File: src/rtl/uart_fifo_bridge_pkg.sv
// Shared constants and helpers for the UART FIFO bridge.
// Contents: byte width, default FIFO depths, the RX hold-warning threshold
// and a saturating increment for the RX hold counter.
package uart_fifo_bridge_pkg;

   localparam int BYTE_W       = 8;
   localparam int TX_DEPTH_DEF = 16;
   localparam int RX_DEPTH_DEF = 16;
   localparam int HOLD_W       = 4;

   // Cycles a received byte may wait on a full RX FIFO before the UART is
   // free to overwrite it.
   localparam logic [HOLD_W-1:0] RX_HOLD_WARN = 4'd15;

   // Increment that sticks at RX_HOLD_WARN.
   function automatic logic [HOLD_W-1:0] sat_inc(input logic [HOLD_W-1:0] v);
      logic [HOLD_W-1:0] r;
      if (v == RX_HOLD_WARN) begin
         r = v;
      end else begin
         r = v + 4'd1;
      end
      return r;
   endfunction

endpackage

File: src/rtl/uart_fifo_bridge_byte_fifo.sv
// uart_byte_fifo: first-word-fall-through byte FIFO on a circular RAM.
// Ports:
//   clk, reset     - rising-edge clock, synchronous active-high reset
//   push, din      - write request and data (dropped when full)
//   pop            - consume head (ignored when empty)
//   dout           - current head, forced to 0 while empty
//   full, empty    - status from the registered pointers
//   count          - occupancy (wptr - rptr)
module uart_byte_fifo
   import uart_fifo_bridge_pkg::*;
#(
   parameter int DEPTH = 16,
   parameter int AW    = $clog2(DEPTH)
) (
   input  logic              clk,
   input  logic              reset,
   input  logic              push,
   input  logic              pop,
   input  logic [BYTE_W-1:0] din,
   output logic [BYTE_W-1:0] dout,
   output logic              full,
   output logic              empty,
   output logic [AW:0]       count
);

   logic [BYTE_W-1:0] mem_q [DEPTH];
   logic [AW:0]       wptr_q, wptr_d;
   logic [AW:0]       rptr_q, rptr_d;
   logic              push_ok_s;
   logic              pop_ok_s;

   // Status, accepted operations and next pointers.
   always_comb begin
      // Pointers carry one extra wrap bit so full and empty are distinct.
      empty     = (wptr_q == rptr_q);
      full      = (wptr_q[AW] != rptr_q[AW]) &&
                  (wptr_q[AW-1:0] == rptr_q[AW-1:0]);
      count     = wptr_q - rptr_q;
      push_ok_s = push && !full;
      pop_ok_s  = pop && !empty;
      wptr_d    = wptr_q;
      rptr_d    = rptr_q;
      if (push_ok_s) begin
         wptr_d = wptr_q + 1'b1;
      end else begin
         wptr_d = wptr_q;
      end
      if (pop_ok_s) begin
         rptr_d = rptr_q + 1'b1;
      end else begin
         rptr_d = rptr_q;
      end
   end

   // Asynchronous head read; zero while empty so reset shows a clean 0.
   always_comb begin
      dout = '0;
      if (empty) begin
         dout = '0;
      end else begin
         dout = mem_q[rptr_q[AW-1:0]];
      end
   end

   // Pointer registers.
   always_ff @(posedge clk) begin
      if (reset) begin
         wptr_q <= '0;
         rptr_q <= '0;
      end else begin
         wptr_q <= wptr_d;
         rptr_q <= rptr_d;
      end
   end

   // Storage; contents need no reset because empty masks the output.
   always_ff @(posedge clk) begin
      if (push_ok_s) begin
         mem_q[wptr_q[AW-1:0]] <= din;
      end
   end

endmodule

File: src/rtl/uart_fifo_bridge.sv
// uart_fifo_bridge: byte buffering between the CPU UART registers and the
// UART core.  TX bytes drain into the UART write port under uart_wait; RX
// bytes are pulled out of the UART holding register as soon as possible.
// Ports:
//   clk, reset                       - clock, synchronous active-high reset
//   cpu_tx_we/data, cpu_tx_full/empty - CPU transmit side
//   cpu_rx_re, cpu_rx_data/avail     - CPU receive side (FWFT)
//   cpu_flag_clr, tx/rx_overflow     - sticky error flags and their clear
//   uart_we/di/wait                  - UART write port
//   uart_re/do/rx_valid              - UART receive port
module uart_fifo_bridge
   import uart_fifo_bridge_pkg::*;
#(
   parameter int TX_DEPTH = TX_DEPTH_DEF,
   parameter int RX_DEPTH = RX_DEPTH_DEF
) (
   input  logic              clk,
   input  logic              reset,
   input  logic              cpu_tx_we,
   input  logic [BYTE_W-1:0] cpu_tx_data,
   output logic              cpu_tx_full,
   output logic              cpu_tx_empty,
   input  logic              cpu_rx_re,
   output logic [BYTE_W-1:0] cpu_rx_data,
   output logic              cpu_rx_avail,
   input  logic              cpu_flag_clr,
   output logic              tx_overflow,
   output logic              rx_overflow,
   output logic              uart_we,
   output logic [BYTE_W-1:0] uart_di,
   input  logic              uart_wait,
   output logic              uart_re,
   input  logic [BYTE_W-1:0] uart_do,
   input  logic              uart_rx_valid
);

   localparam int TX_AW = $clog2(TX_DEPTH);
   localparam int RX_AW = $clog2(RX_DEPTH);
   localparam logic [RX_AW:0] RX_CNT_FULL = (RX_AW+1)'(RX_DEPTH);

   logic              tx_full_s, tx_empty_s, tx_pop_s;
   logic [TX_AW:0]    tx_count_s;
   logic              rx_full_s, rx_empty_s, rx_push_s, rx_hold_s;
   logic [RX_AW:0]    rx_count_s;
   logic [HOLD_W-1:0] hold_cnt_q, hold_cnt_d;
   logic              tx_ovf_q, tx_ovf_d;
   logic              rx_ovf_q, rx_ovf_d;

   uart_byte_fifo #(.DEPTH(TX_DEPTH)) u_tx_fifo (
      .clk   (clk),
      .reset (reset),
      .push  (cpu_tx_we),
      .pop   (tx_pop_s),
      .din   (cpu_tx_data),
      .dout  (uart_di),
      .full  (tx_full_s),
      .empty (tx_empty_s),
      .count (tx_count_s)
   );

   uart_byte_fifo #(.DEPTH(RX_DEPTH)) u_rx_fifo (
      .clk   (clk),
      .reset (reset),
      .push  (rx_push_s),
      .pop   (cpu_rx_re),
      .din   (uart_do),
      .dout  (cpu_rx_data),
      .full  (rx_full_s),
      .empty (rx_empty_s),
      .count (rx_count_s)
   );

   // Handshake glue between the FIFOs and the UART ports.
   always_comb begin
      uart_we      = !tx_empty_s;
      tx_pop_s     = uart_we && !uart_wait;
      cpu_tx_full  = tx_full_s;
      // Nothing is written to the UART while the queue is empty, so empty
      // here already means "idle this cycle".
      cpu_tx_empty = (tx_count_s == '0);
      uart_re      = uart_rx_valid && !rx_full_s;
      rx_push_s    = uart_re;
      cpu_rx_avail = !rx_empty_s;
   end

   // Hold counter and sticky flags; a set condition beats the clear.
   always_comb begin
      rx_hold_s  = uart_rx_valid && (rx_count_s == RX_CNT_FULL);
      hold_cnt_d = '0;
      tx_ovf_d   = tx_ovf_q;
      rx_ovf_d   = rx_ovf_q;
      if (rx_hold_s) begin
         hold_cnt_d = sat_inc(hold_cnt_q);
      end else begin
         hold_cnt_d = '0;
      end
      if (cpu_tx_we && tx_full_s) begin
         tx_ovf_d = 1'b1;
      end else if (cpu_flag_clr) begin
         tx_ovf_d = 1'b0;
      end else begin
         tx_ovf_d = tx_ovf_q;
      end
      // Flag rises on the edge where the counter reaches the threshold.
      if (hold_cnt_d == RX_HOLD_WARN) begin
         rx_ovf_d = 1'b1;
      end else if (cpu_flag_clr) begin
         rx_ovf_d = 1'b0;
      end else begin
         rx_ovf_d = rx_ovf_q;
      end
   end

   // Flag and hold-counter registers.
   always_ff @(posedge clk) begin
      if (reset) begin
         hold_cnt_q <= '0;
         tx_ovf_q   <= 1'b0;
         rx_ovf_q   <= 1'b0;
      end else begin
         hold_cnt_q <= hold_cnt_d;
         tx_ovf_q   <= tx_ovf_d;
         rx_ovf_q   <= rx_ovf_d;
      end
   end

   assign tx_overflow = tx_ovf_q;
   assign rx_overflow = rx_ovf_q;

endmodule
File: config.mk
export PLATFORM = ihp-sg13g2
export DESIGN_NAME = uart_fifo_bridge
export DESIGN_NICKNAME = d
export VERILOG_FILES = /design/src/rtl/uart_fifo_bridge_pkg.sv /design/src/rtl/uart_fifo_bridge_byte_fifo.sv /design/src/rtl/uart_fifo_bridge.sv
export SDC_FILE = /design/constraint.sdc
export NUM_CORES = 1
export LEC_CHECK = 0
export CAP_MARGIN = 25
export CORE_MARGIN = 22
export CORE_UTILIZATION = 45
export DETAILED_ROUTE_END_ITERATION = 10
export DONT_BUFFER_PORTS = 1
export GPL_ROUTABILITY_DRIVEN = 0
export GPL_TIMING_DRIVEN = 0
export PLACE_DENSITY = 0.7
export SYNTH_ARGS = -nofsm -noshare
export SYNTH_HDL_FRONTEND = slang
export SYNTH_HIERARCHICAL = 1
export SYNTH_SLANG_ARGS = --single-unit
File: constraint.sdc
create_clock -name clk -period 2.34 [get_ports clk]
set_input_delay 0.117 -clock clk [delete_from_list [all_inputs] [get_ports clk]]
set_output_delay 0.117 -clock clk [all_outputs]
set_load 0.01 [all_outputs]
File: ihp-sg13g2_excerpts/config.mk
# Some lines of ihp-sg13g2/config.mk
# The design's config.mk overrides what is set with ?=.
export DONT_USE_CELLS += \
sg13g2_lgcp_1 \
sg13g2_sighold \
sg13g2_slgcp_1 \
sg13g2_dfrbp_2
export CORE_MARGIN ?= 17.5
export PLACE_DENSITY ?= 0.65
export MIN_ROUTING_LAYER    ?= Metal2
export MAX_ROUTING_LAYER    ?= Metal5
File: ihp-sg13g2_excerpts/tech.lef
# Some lines of ihp-sg13g2/lef/sg13g2_tech.lef
LAYER Metal2
  TYPE ROUTING ;
  DIRECTION VERTICAL ;
  PITCH 0.48 ;
  WIDTH 0.20 ;
END Metal2
LAYER Metal3
  TYPE ROUTING ;
  DIRECTION HORIZONTAL ;
  PITCH 0.42 ;
  WIDTH 0.20 ;
END Metal3
LAYER Metal4
  TYPE ROUTING ;
  DIRECTION VERTICAL ;
  PITCH 0.48 ;
  WIDTH 0.20 ;
END Metal4
LAYER Metal5
  TYPE ROUTING ;
  DIRECTION HORIZONTAL ;
  PITCH 0.42 ;
  WIDTH 0.20 ;
END Metal5
# Some lines of ihp-sg13g2/lef/sg13g2_stdcell.lef
SITE CoreSite
  CLASS CORE ;
  SIZE 0.48 BY 3.78 ;
END CoreSite
File: ihp-sg13g2_excerpts/setRC.tcl
# Some lines of ihp-sg13g2/setRC.tcl
# kohm/um and pF/um, for estimates until the routed wires are extracted.
set_layer_rc -layer Metal2 -resistance 2.53519E-03 -capacitance 1.69121E-04
set_layer_rc -layer Metal3 -resistance 1.54329E-03 -capacitance 1.82832E-04
set_layer_rc -layer Metal4 -resistance 6.31424E-04 -capacitance 1.66454E-04
set_layer_rc -layer Metal5 -resistance 6.84051E-04 -capacitance 8.57431E-05
set_wire_rc -signal -resistance 2.07259E-03 -capacitance 1.73072E-04
set_wire_rc -clock -resistance 2.48603E-03 -capacitance 1.44812E-04
File: ihp-sg13g2_excerpts/cells.lib
/* Excerpt of the cell library that the flow read, with its values unchanged. It holds, for a
   selection of cell families, the type with the most instances after synthesis of run 1. Some cells
   of the worst setup path after layout of run 1 are included. Delay tables are given for some arcs
   of that path. Where several tables fit an arc's edges, the slowest sets its delay; tables that
   set no delay on this path are left out. Everything else is left out. */
/* ihp-sg13g2/lib/sg13g2_stdcell_typ_1p20V_25C.lib */
library (sg13g2_stdcell_typ_1p20V_25C) {
  delay_model : table_lookup;
  capacitive_load_unit (1,pf);
  leakage_power_unit : "1pW";
  time_unit : "1ns";
  voltage_unit : "1V";
  nom_temperature : 25;
  nom_voltage : 1.2;
  operating_conditions (sg13g2_stdcell_typ_1p20V_25C) {
    process : 1;
    temperature : 25;
    voltage : 1.2;
  }
  lu_table_template (TIMING_DELAY_7x7ds1) {
    variable_1 : input_net_transition;
    variable_2 : total_output_net_capacitance;
  }
  cell (sg13g2_buf_1) {
    area : 7.2576;
    cell_leakage_power : 110.317;
    pin (X) {
      direction : "output";
      function : "A";
      max_capacitance : 0.3;
    }
    pin (A) {
      direction : "input";
      capacitance : 0.00226339;
    }
  }
  cell (sg13g2_dfrbpq_1) {
    area : 48.9888;
    cell_leakage_power : 510.516;
    pin (Q) {
      direction : "output";
      function : "IQ";
      max_capacitance : 0.3;
    }
    pin (CLK) {
      direction : "input";
      capacitance : 0.00276968;
    }
    pin (D) {
      direction : "input";
      capacitance : 0.00141962;
    }
    pin (RESET_B) {
      direction : "input";
      capacitance : 0.00508666;
    }
    ff (IQ,IQN) {
      clear : "RESET_B'";
      clocked_on : "CLK";
      next_state : "D";
    }
  }
  cell (sg13g2_mux2_1) {
    area : 18.144;
    cell_leakage_power : 246.339;
    pin (X) {
      direction : "output";
      function : "(!S*A0)+(S*A1)";
      max_capacitance : 0.3;
      timing () {
        related_pin : "S";
        timing_sense : negative_unate;
        timing_type : combinational;
        when : "(A0 * !A1)";
        cell_fall (TIMING_DELAY_7x7ds1) {
          index_1 ("0.0186, 0.0966, 0.174, 0.3294, 0.6408, 1.263, 2.5074");
          index_2 ("0.001, 0.0234, 0.039, 0.0648, 0.108, 0.18, 0.3");
          values ( \
            "0.138607, 0.204684, 0.240811, 0.299048, 0.395457, 0.555442, 0.821987", \
            "0.171992, 0.237997, 0.274246, 0.332492, 0.428918, 0.58914, 0.855724", \
            "0.193266, 0.259153, 0.295551, 0.353757, 0.450214, 0.610351, 0.876965", \
            "0.223782, 0.289763, 0.326061, 0.384371, 0.480781, 0.640974, 0.90745", \
            "0.268417, 0.334422, 0.370815, 0.429111, 0.525507, 0.685743, 0.952196", \
            "0.330238, 0.396961, 0.433315, 0.491585, 0.588106, 0.748273, 1.01484", \
            "0.412935, 0.481315, 0.517845, 0.576458, 0.672935, 0.833431, 1.0999" \
          );
        }
      }
    }
    pin (A0) {
      direction : "input";
      capacitance : 0.00278055;
    }
    pin (A1) {
      direction : "input";
      capacitance : 0.00288461;
    }
    pin (S) {
      direction : "input";
      capacitance : 0.00505031;
    }
  }
  cell (sg13g2_nand2_1) {
    area : 7.2576;
    pin (Y) {
      direction : "output";
      function : "!(A*B)";
      max_capacitance : 0.3;
      timing () {
        related_pin : "A";
        timing_sense : negative_unate;
        timing_type : combinational;
        cell_rise (TIMING_DELAY_7x7ds1) {
          index_1 ("0.0186, 0.0966, 0.174, 0.3294, 0.6408, 1.263, 2.5074");
          index_2 ("0.001, 0.0234, 0.039, 0.0648, 0.108, 0.18, 0.3");
          values ( \
            "0.022718, 0.0868603, 0.130096, 0.20142, 0.320847, 0.520133, 0.85146", \
            "0.0437056, 0.129513, 0.174291, 0.246105, 0.365471, 0.565524, 0.89649", \
            "0.0541793, 0.163308, 0.213434, 0.287968, 0.407899, 0.606988, 0.938816", \
            "0.0673349, 0.215685, 0.278617, 0.36541, 0.493274, 0.695091, 1.0268", \
            "0.0822709, 0.29173, 0.37664, 0.49014, 0.644312, 0.865312, 1.20561", \
            "0.0964593, 0.388683, 0.511224, 0.665425, 0.871485, 1.1448, 1.53076", \
            "0.10454, 0.507495, 0.681373, 0.905076, 1.19194, 1.56387, 2.05647" \
          );
        }
      }
    }
    pin (A) {
      direction : "input";
      capacitance : 0.00288593;
    }
    pin (B) {
      direction : "input";
      capacitance : 0.00297812;
    }
  }
  cell (sg13g2_nor2_1) {
    area : 7.2576;
    cell_leakage_power : 82.9235;
    pin (Y) {
      direction : "output";
      function : "!(A+B)";
      max_capacitance : 0.3;
    }
    pin (A) {
      direction : "input";
      capacitance : 0.00304068;
    }
    pin (B) {
      direction : "input";
      capacitance : 0.00291906;
    }
  }
}
* After elaboration in Yosys (flattened, before gate mapping) *
Memory sizes are Yosys's and may differ from the RTL's. A register that Yosys moved wholly into a read port is not among the register bits.
Cells that the tools add are included.

cells by class
  $add $sub $neg = 7
  eq/ne operators = 9
  muxes and demuxes = 15
  reduce and logical (&&, ||, !) cells = 18

operator list
  kind                 count
  $mux 4               6
  $add 5x1->5 const B  4
  $mux 8               2
  $eq 5x5->1           2
  $logic_and 1x1->1    10
  $sub 5x5->5          2
  $eq 4x4->1           2
  $eq 4x4->1 const B   2
  $mux 1               7
  $eq 5x5->1 const B   1
  $logic_not 1->1      5
  $logic_not 5->1      1
  $add 4x1->4 const B  1
  $reduce_bool 2->1    2
  $ne 1x1->1           2

word-level totals
  register bits after elaboration = 26
  bits in writable memories = 256
  input port bits = 23
  output and inout bits = 23
  logic and storage cells = 58
  memories = 2

memory list
  memory           words  width  rd ports  clocked after memory_dff  wr ports  RTL line                          RTL
  u_rx_fifo.mem_q  16     8      1         1                         1         uart_fifo_bridge_byte_fifo.sv:26  logic [BYTE_W-1:0] mem_q [DEPTH];
  u_tx_fifo.mem_q  16     8      1         1                         1         uart_fifo_bridge_byte_fifo.sv:26

* Logic depth before layout (Yosys ltp) *
Gate-level depths: netlist of run 1.

  word-level depth = 7
  depth in mapped cells = 12
  mapped depth without buffers = 10

* Cells and area by module *
The synthesis of run 1 kept the hierarchy.

by module, submodules not included
  module                      instances  cells an instance  area each (µm²)  sequential area each (µm²)
  uart_byte_fifo (u_tx_fifo)  1          519                12,733.2         6,956.4
  uart_byte_fifo (u_rx_fifo)  1          505                12,658.6         6,956.4
  uart_fifo_bridge            1          35                 538.8            293.9

* Worst setup path after synthesis of run 1 *
Ideal clock, no wire load.

  kind = reg2reg
  start = register u_rx_fifo.wptr_q[1]
  end = memory u_rx_fifo.mem_q[11][0]
  setup time = 122 ps
  arrival = 1,481 ps
  required time = 2,218 ps
  path slack = 737 ps
  stages on the path, launching flop included = 12
  clock period less this slack = 1,603 ps
  path through = dfrbpq_1 buf_16 xnor2_1 and4_1 nand2_1 inv_1 nor2b_1 nand2_1 nor3_1 and3_1 buf_2 mux2_1

between the ends
  longest elaborated chain between the ends = 7

ends and longest elaborated chain
  element                       RTL line                          RTL
  start, declared               uart_fifo_bridge_byte_fifo.sv:27  logic [AW:0] wptr_q, wptr_d;
  start signal, assigned        uart_fifo_bridge_byte_fifo.sv:71  wptr_q <= wptr_d;
  $eq 4x4->1                    uart_fifo_bridge_byte_fifo.sv:37  (wptr_q[AW-1:0] == rptr_q[AW-1:0]);
  $logic_and 1x1->1             uart_fifo_bridge_byte_fifo.sv:36  full = (wptr_q[AW] != rptr_q[AW]) &&
  via rx_full_s                 uart_fifo_bridge.sv:43            logic rx_full_s, rx_empty_s, rx_push_s, rx_hold_s;
  $logic_not 1->1               uart_fifo_bridge.sv:81            uart_re = uart_rx_valid && !rx_full_s;
  $logic_and 1x1->1             uart_fifo_bridge.sv:81
  via uart_re                   uart_fifo_bridge.sv:32            output logic uart_re,
  $logic_and 1x1->1             uart_fifo_bridge_byte_fifo.sv:39  push_ok_s = push && !full;
  $mux 1                        uart_fifo_bridge_byte_fifo.sv:78  if (push_ok_s) begin
  $mux 1 (not written as such)  uart_fifo_bridge_byte_fifo.sv:79  mem_q[wptr_q[AW-1:0]] <= din;
  end, declared                 uart_fifo_bridge_byte_fifo.sv:26

The timed path passes the listed nets, and every way through them passes these cells.

* Final worst setup path of run 1 *
  start = register u_rx_fifo.wptr_q[1]
  end = memory u_rx_fifo.mem_q[3][5]

The elaborated chain is that of the path after synthesis.

* Use of the excerpt's cells after synthesis of run 1 *
cells by type
  cell type         count  area of all instances (µm²)
  dfrbpq_1          290    14,206.8
  mux2_1            267    4,844.4
  buf_1             59     428.2
  nor2_1            45     326.6
  nand2_1           32     232.2
  other types (29)  366    5,892.3
  total             1,059  25,930.6

* Worst setup path after layout of run 1, arc by arc *
Loads are pin plus wire capacitance. Wire resistance can move a delay away from a plain table lookup.

launch
  kind = reg2reg
  clock arrival at the launching flip-flop = 0.3072 ns

arcs
  cell type  arc       edges         input wire delay (ns)  input transition (ns)  fanout  load (pF)  arc delay (ns)  output arrival (ns)
  dfrbpq_1   CLK to Q  rise to rise  0.0000                 0.0259                 1       0.0184     0.2104          0.5176
  buf_16     A to X    rise to rise  0.0002                 0.0823                 3       0.0184     0.0901          0.6079
  buf_1      A to X    rise to rise  0.0002                 0.0216                 8       0.0436     0.1723          0.7805
  xnor2_1    B to Y    rise to rise  0.0010                 0.1824                 3       0.0148     0.1926          0.9740
  and4_1     C to X    rise to rise  0.0001                 0.1658                 2       0.0089     0.2131          1.1872
  nand2_1    B to Y    rise to fall  0.0001                 0.0615                 7       0.0265     0.1610          1.3484
  inv_1      A to Y    fall to rise  0.0002                 0.1905                 2       0.0108     0.1014          1.4500
  nor2b_2    A to Y    rise to fall  0.0001                 0.0813                 4       0.0263     0.0783          1.5284
  nand3_1    C to Y    fall to rise  0.0002                 0.0604                 2       0.0082     0.0705          1.5992
  a21oi_1    B1 to Y   rise to fall  0.0001                 0.0689                 4       0.0216     0.0984          1.6976
  nand2_1    A to Y    fall to rise  0.0005                 0.1801                 1       0.0026     0.0627          1.7608
  buf_1      A to X    rise to rise  0.0000                 0.0504                 8       0.1024     0.3469          2.1077
  mux2_1     S to X    rise to fall  0.0054                 0.4187                 1       0.0021     0.2399          2.3530

at the end point
  arrival = 2.3530 ns
  required time = 2.5218 ns
  path slack = 0.1688 ns

==> results of run 1 <==
## repair_timing
item | CTS | global route
hold buffers | 6 | 0
setup buffers | 0 | 1
setup endpoints to repair | 13 | 36
gates resized for setup | 2 | 3
pin swaps | 0 | 1
endpoints found under the hold margin | 15 | 0
cloned | 0 | 0
## stage by stage
step | TNS, ns | instance area [um^2] | util | total power, uW
6_report | 0 | 30600 | 0.536 | 12900
2_1_floorplan | 0 | 28000 | - | 8380
4_1_cts | 0 | 30600 | 0.536 | 12900
3_5_place_dp | -0.157 | 28400 | 0.498 | 8660
5_1_grt | 0 | 30600 | 0.536 | 13300
3_3_place_gp | 0 | 28000 | 0.491 | 8600
## final cells by class
type	count	area (um^2)
Fill cell	2944	26500
Multi-Input combinational cell	641	10100
Sequential cell	290	14200
Timing Repair Buffer	60	497
Inverter	17	96.2
Tie cell	290	2100
Buffer	108	1470
Clock buffer	50	2070
## Yosys cell counts, types with 12 or more instances
cell      instances
mux2_1          267
o21ai_1          27
buf_2            17
nor2_1           45
xnor2_1          16
buf_1            59
nand2_1          32
buf_8            26
mux4_1           56
a22oi_1          22
xor2_1           12
dfrbpq_1        290
nand3_1          12
nor2b_1          19
a21oi_1          39
nor2_2           14
inv_1            15
nand2b_1         21
## kinds of logic after synthesis
logic type	share of synthesized area
multiplexers	0.269
XOR/XNOR	0.0157
buffers and inverters	0.0603
other	0.000840
AO/OA/AOI/OAI	0.0394
flip-flops	0.548
AND/OR/NAND/NOR	0.0668
## worst max-delay path, stage by stage (launching register included)
cell,delay (ns)
dfrbpq_1,0.21
buf_16,0.09
buf_1,0.17
xnor2_1,0.19
and4_1,0.21
nand2_1,0.16
inv_1,0.10
nor2b_2,0.08
nand3_1,0.07
a21oi_1,0.10
nand2_1,0.06
buf_1,0.35
mux2_1,0.24
## path summary, 6_finish.rpt
kind / startpoint / to / cells past startpoint
max: u_rx_fifo/wptr_q[1] / u_rx_fifo/mem_q[3][5] / 12
min: cpu_rx_re / u_rx_fifo/rptr_q[0] / 3
max reg2reg: u_rx_fifo/wptr_q[1] / u_rx_fifo/mem_q[3][5] / 12
min reg2reg: u_rx_fifo/mem_q[5][6] / u_rx_fifo/mem_q[5][6] / 1
## flip-flops by register name (all words and copies together), names as in the netlist, named ones only
name	flops
u_rx_fifo/rptr_q	5
hold_cnt_q	4
u_tx_fifo/mem_q	128
u_tx_fifo/rptr_q	5
u_rx_fifo/wptr_q	5
tx_overflow	1
u_rx_fifo/mem_q	128
rx_overflow	1
u_tx_fifo/wptr_q	5
## power groups by stage
| stage | logic, uW | registers (uW) | clock network [uW] |
|---|---|---|---|
| floorplan | 931 | 7450 | 0 |
| global placement | 1100 | 7500 | 0 |
| detailed placement | 1150 | 7510 | 0 |
| CTS | 1170 | 7460 | 4320 |
| global route | 1270 | 7480 | 4500 |
| finish | 1160 | 7450 | 4280 |
## layer usage
layer   vias to the layer above  global-route usage
Metal1                     4598                   -
Metal2                     4028               0.192
Metal3                      114               0.118
Metal4                        2             0.00171
Metal5                        -                   0
==> metrics.md, run 1 <==
| Metric | Value |
|---|---|
| CP Launch Type | flop |
| Relative slew slack | 0.830 |
| Combinational Power Share | 0.090 |
| Required @ worst endpoint | between 2 and 3 ns |
| Fin crit period | approximately 2.2 ns |
| Initial Util | 0.455 |
| Ant diodes | 0 |
| Setup violators final | 0 |
| Via density | ~6.0 |
| Maximum VDD drop | between 6 and 7 mV |
| Max-fanout violation count | 0 |
| Worst-path clk slew | 0.03 ns |
| Mean area per synthesized cell | about 24 um^2 |
| Final cell count without fillers | ~1500 |
| DP HPWL | around 34 mm |
| Hold Crit Class | in -> reg |
| DRC Markers | 0 |
| Final hold viol count | 0 |
| Num tapcells | 0 |
| Sw Ratio | 0.164 |
| Port Buf Inserts | 0 |
| Switching Power | 2110 uW |
| DR pass1 iterations | 4 |
| Initial antenna violation count | 0 |
| Fmax | roughly 460 MHz |
| Core Region | approximately 57000 um^2 |
| Grt total ovfl | 0 |
| #FFs+latches synth | 290 |
| Mapped cell area | 25900 um^2 |
| Clock share of power | 0.332 |
| RSZ-0062 raised after global routing | no |
| Worst-skew pair later-pin latency | 0.31 ns |
| Hold Slack | ~0.042 ns |
| Ports | 46 |
| Vias after detailed routing | 8742 |
| CTS tree | built |
| Metal4 wire length | between 1 and 1.5 mm |
| Status | complete, no violations |
| Worst endpoint data arrival time | 2.35 ns |
| Die Width | between 200 and 300 um |
| Synth area leaders | dfrbpq_1 55%, mux2_1 19%, mux4_1 8.2% |
| Root Driver | buf_8 |
| Tcrit/Tclk final | 0.928 |
| Clock Skew | around 0.010 ns |
| Worst setup EP type | flop |
| Final worst slack | approximately 0.17 ns |
| Nets | 1477 |
| Htree depth | 3 |
| Area grow syn2layout | 18.0% |
| Post-DR wirelength/cell | 31.8 um |
| Max-Cap Viols | 0 |
| Routed wl Metal3 | about 20 mm |
| Die height | around 280 um |
| Leak | about 1.9 uW |
| DR top layer | Metal5 |
| Final WL | roughly 46 mm |
| Clk buf depth | 3 |
| Largest area contributor in the netlist | dfrbpq_1 |
| Share of layout cells above drive strength 1 | 0.0872 |
| Place WS | -0.0303 ns |
| Seq/Total Area, Yosys | 0.548 |
| Vias in the first global route | around 9300 |
| Yosys cell types | 34 |
| Synth warnings | 5 |
| PD cells | roughly 420 nW/um^2 |
| Clk sinks | between 200 and 300 |
| Die ar. | 80700 um^2 |
| Num CTS Buffers | 46 |
| Commonest cells after routing, fill and taps aside | 290 x dfrbpq_1, 290 x tiehi, 267 x mux2_1, 109 x buf_1, 56 x mux4_1 |
| R2R Setup Slk | approximately 0.17 ns |
| Wire length on Metal2 | ~25 mm |
| Sequential power share | 0.578 |
| Worst slew pin tran | roughly 0.43 ns |
| Wire length of the first global-routing pass | around 70 mm |
| Post-synth top flop | dfrbpq_1 |
| Iteration-0 DRC Markers | between 400 and 500 |
| Largest net degree at the start of global routing | 9 |
| Critical path peak fanout | 8 |
| Int Pwr | 10800 uW |
| Tot GR Track Use | 0.0759 |
| Row cnt | 63 |
| Placed Cells | 1399 |
| Detail Route Antenna Nets | 0 |
| Synth Instances | 1059 |
| Max Slew Vio Count | 0 |
| Synth top area share | 0.548 |
| Crit path kind | reg -> reg |
(Power assumes the default switching activity.)
==> inputs of run 2 (changes only) <==
--- a/config.mk
+++ b/config.mk
@@ -8,6 +8,7 @@
 export CAP_MARGIN = 25
 export CORE_MARGIN = 22
 export CORE_UTILIZATION = 45
+export CTS_CLUSTER_SIZE = 5
 export DETAILED_ROUTE_END_ITERATION = 10
 export DONT_BUFFER_PORTS = 1
 export GPL_ROUTABILITY_DRIVEN = 0
@@ -15,5 +16,4 @@
 export PLACE_DENSITY = 0.7
 export SYNTH_ARGS = -nofsm -noshare
 export SYNTH_HDL_FRONTEND = slang
-export SYNTH_HIERARCHICAL = 1
 export SYNTH_SLANG_ARGS = --single-unit
==> metrics.md, run 2 <==
| Metric | Value |
|---|---|
| DR pass1 iterations | 4 |
| Row cnt | between 60 and 70 |
| Worst-skew pair later-pin latency | 0.39 ns |
| CTS tree | built |
| Fin crit period | around 2.2 ns |
| Worst slew pin tran | roughly 0.50 ns |
| Synth area leaders | dfrbpq_1 56%, mux2_1 18%, mux4_1 9.7% |
| Initial antenna violation count | 1 |
| Final hold viol count | 0 |
| Post-DR wirelength/cell | around 33 um |
| Setup violators final | 0 |
| HP Start | uart_rx_valid |
| Commonest cells after routing, fill and taps aside | 290 x dfrbpq_1, 290 x tiehi, 256 x mux2_1, 93 x buf_1, 83 x buf_16 |
| #FFs+latches synth | just under 300 |
| Failing checks | max-fanout violations |
| Initial Util | 0.455 |
| Via density | around 6 |
| Synth top area share | 0.564 |
| Worst setup EP type | output pin |
| Max Slew Vio Count | 0 |
| Reg2reg start | u_rx_fifo.wptr_q[1] |
| Critical path peak fanout | 8 |
| DP HPWL | around 33 mm |
| Grt total ovfl | 0 |
| Iteration-0 DRC Markers | 392 |
| Clk sinks | between 200 and 300 |
| Final WL | approximately 46 mm |
| Power consumption | between 15000 and 20000 uW |
| Wire length of the first global-routing pass | approximately 69 mm |
| Leak | about 1.8 uW |
| Synth warnings | 1 |
| Yosys cell types | 36 |
| Crit path kind | reg -> out |
| Port Buf Inserts | 0 |
| DRC Markers | 0 |
| Status | complete, but fails checks |
| Detail Route Antenna Nets | 0 |
| Seq/Total Area, Yosys | 0.564 |
| Num CTS Buffers | 75 |
| Top-count cell post-synth | dfrbpq_1 |
| Share of layout cells above drive strength 1 | 0.121 |
| Relative slew slack | 0.800 |
| Tot GR Track Use | 0.0784 |
| Hold endpoint | u_rx_fifo.wptr_q[0] |
| Tcrit/Tclk final | 0.930 |
| Synth Instances | 960 |
| CP Launch Type | flop |
| Clk buf depth | 3 |
| Required @ worst endpoint | approximately 2.2 ns |
| R2R Setup Slk | roughly 0.22 ns |
| Vias after detailed routing | between 8000 and 9000 |
| Worst Hold Depth | 4 |
| Nets | between 1000 and 1500 |
| Setup_tns | 0 ns |
| Die height | ~280 um |
| Die ar. | roughly 79000 um^2 |
| Reg-to-reg critical path endpoint | rx_overflow |
| Max-fanout violation count | 1 |
| Number of fill cells | around 2600 |
| Num tapcells | 0 |
| Ant diodes | 0 |
| RSZ-0062 raised after global routing | no |
| Area grow syn2layout | 25.1% |
| Ports | 46 |
| Core Region | between 50000 and 60000 um^2 |
| Mean area per synthesized cell | between 20 and 30 um^2 |
| Post-synth top flop | dfrbpq_1 |
| Htree depth | 4 |
| Root Driver | buf_8 |
| R2r worst-path depth | 12 |
| Maximum VDD drop | around 14 mV |
| Die Width | 281 um |
| Fmax | roughly 460 MHz |
| Largest area contributor in the netlist | dfrbpq_1 |
| Largest net degree at the start of global routing | 17 |
| Top post-synthesis cells by count | 290 x dfrbpq_1, 256 x mux2_1, 64 x mux4_1 |
| Mapped cell area | 25200 um^2 |
| Max-Cap Viols | 0 |
| PD cells | about 500 nW/um^2 |
| Worst endpoint data arrival time | ~2.1 ns |
| Worst-path clk slew | around 0.020 ns |
| Hold Crit Class | in -> reg |
| Vias in the first global route | between 9000 and 10000 |
| Clock Skew | around 0.010 ns |
-- run 2: how the worst max path moves through the flow --
stage	end	slack [ns]	cells past startpoint	start
after floorplan	u_rx_fifo.mem_q[0][0]	1.09	9	u_rx_fifo.wptr_q[1]
after global placement	cpu_rx_data[3]	0.72	5	flop
after detailed placement	uart_di[1]	0.20	7	flop
after CTS	cpu_rx_data[3]	0.05	7	flop
after global routing	uart_di[0]	0.007	7	flop
final	uart_di[0]	0.16	7	flop
-- run 2: kinds of logic (layout without fill, tap and decap cells) --
kind of cell,Yosys count,in the layout,synth area share
mux,320,320,0.281
flops,290,290,0.564
buf+inv,127,267,0.0604
simple gates,114,114,0.0482
compound gates,89,89,0.0350
xor+xnor,19,19,0.0109
other cells,1,290,0.000288
-- run 2: critical path, cell delays in order, from the launching register on --
cell      delay, ns
dfrbpq_1       0.16
buf_2          0.13
buf_2          0.26
buf_2          0.19
buf_1          0.30
mux4_1         0.33
a22oi_1        0.14
a21oi_1        0.16
-- run 2: what timing repair did --
action / 4_1_cts / 5_1_grt
gates resized for setup: 2 / 3
endpoints found under the hold margin: 57 / 2
endpoints found under the setup margin: 5 / 11
hold buffers: 12 / 2
setup buffers: 0 / 0
-- run 2: layout make-up --
| type | count | area (um^2) | area share |
|---|---|---|---|
| inverter | 14 | 78.0 | 0.00248 |
| multi-input combinational | 542 | 9460 | 0.300 |
| tie | 290 | 2100 | 0.0668 |
| sequential | 290 | 14200 | 0.451 |
| clock buffer | 81 | 3650 | 0.116 |
| buffer | 113 | 1440 | 0.0458 |
| timing repair buffer | 59 | 564 | 0.0179 |
-- run 2: stage by stage --
stage | setup slack, ns | util | hold WS (ns) | instance area [um^2] | instances
after floorplan | 1.09 | - | 0.256 | 27300 | 1249
after global placement | 0.724 | 0.493 | 0.275 | 27300 | 1249
after detailed placement | 0.201 | 0.499 | 0.289 | 27600 | 1294
after CTS | 0.0499 | 0.569 | 0.00188 | 31500 | 1387
after global routing | 0.00725 | 0.569 | 0.00599 | 31500 | 1389
final | 0.165 | 0.569 | 0.0191 | 31500 | 1389
-- run 2: power breakdown --
part,switching (uW),internal [uW]
Clock,1880,4980
Sequential,183,7440
Combinational,590,781
Total,2660,13200
-- run 2: metal layers --
layer   global-route usage  routed length (um)  vias to the layer above
Metal1                   -                   -                     4371
Metal3               0.133               21400                      108
Metal4                   0                 666                        8
Metal2               0.186               24000                     3845
Metal5                   0                  20                        -
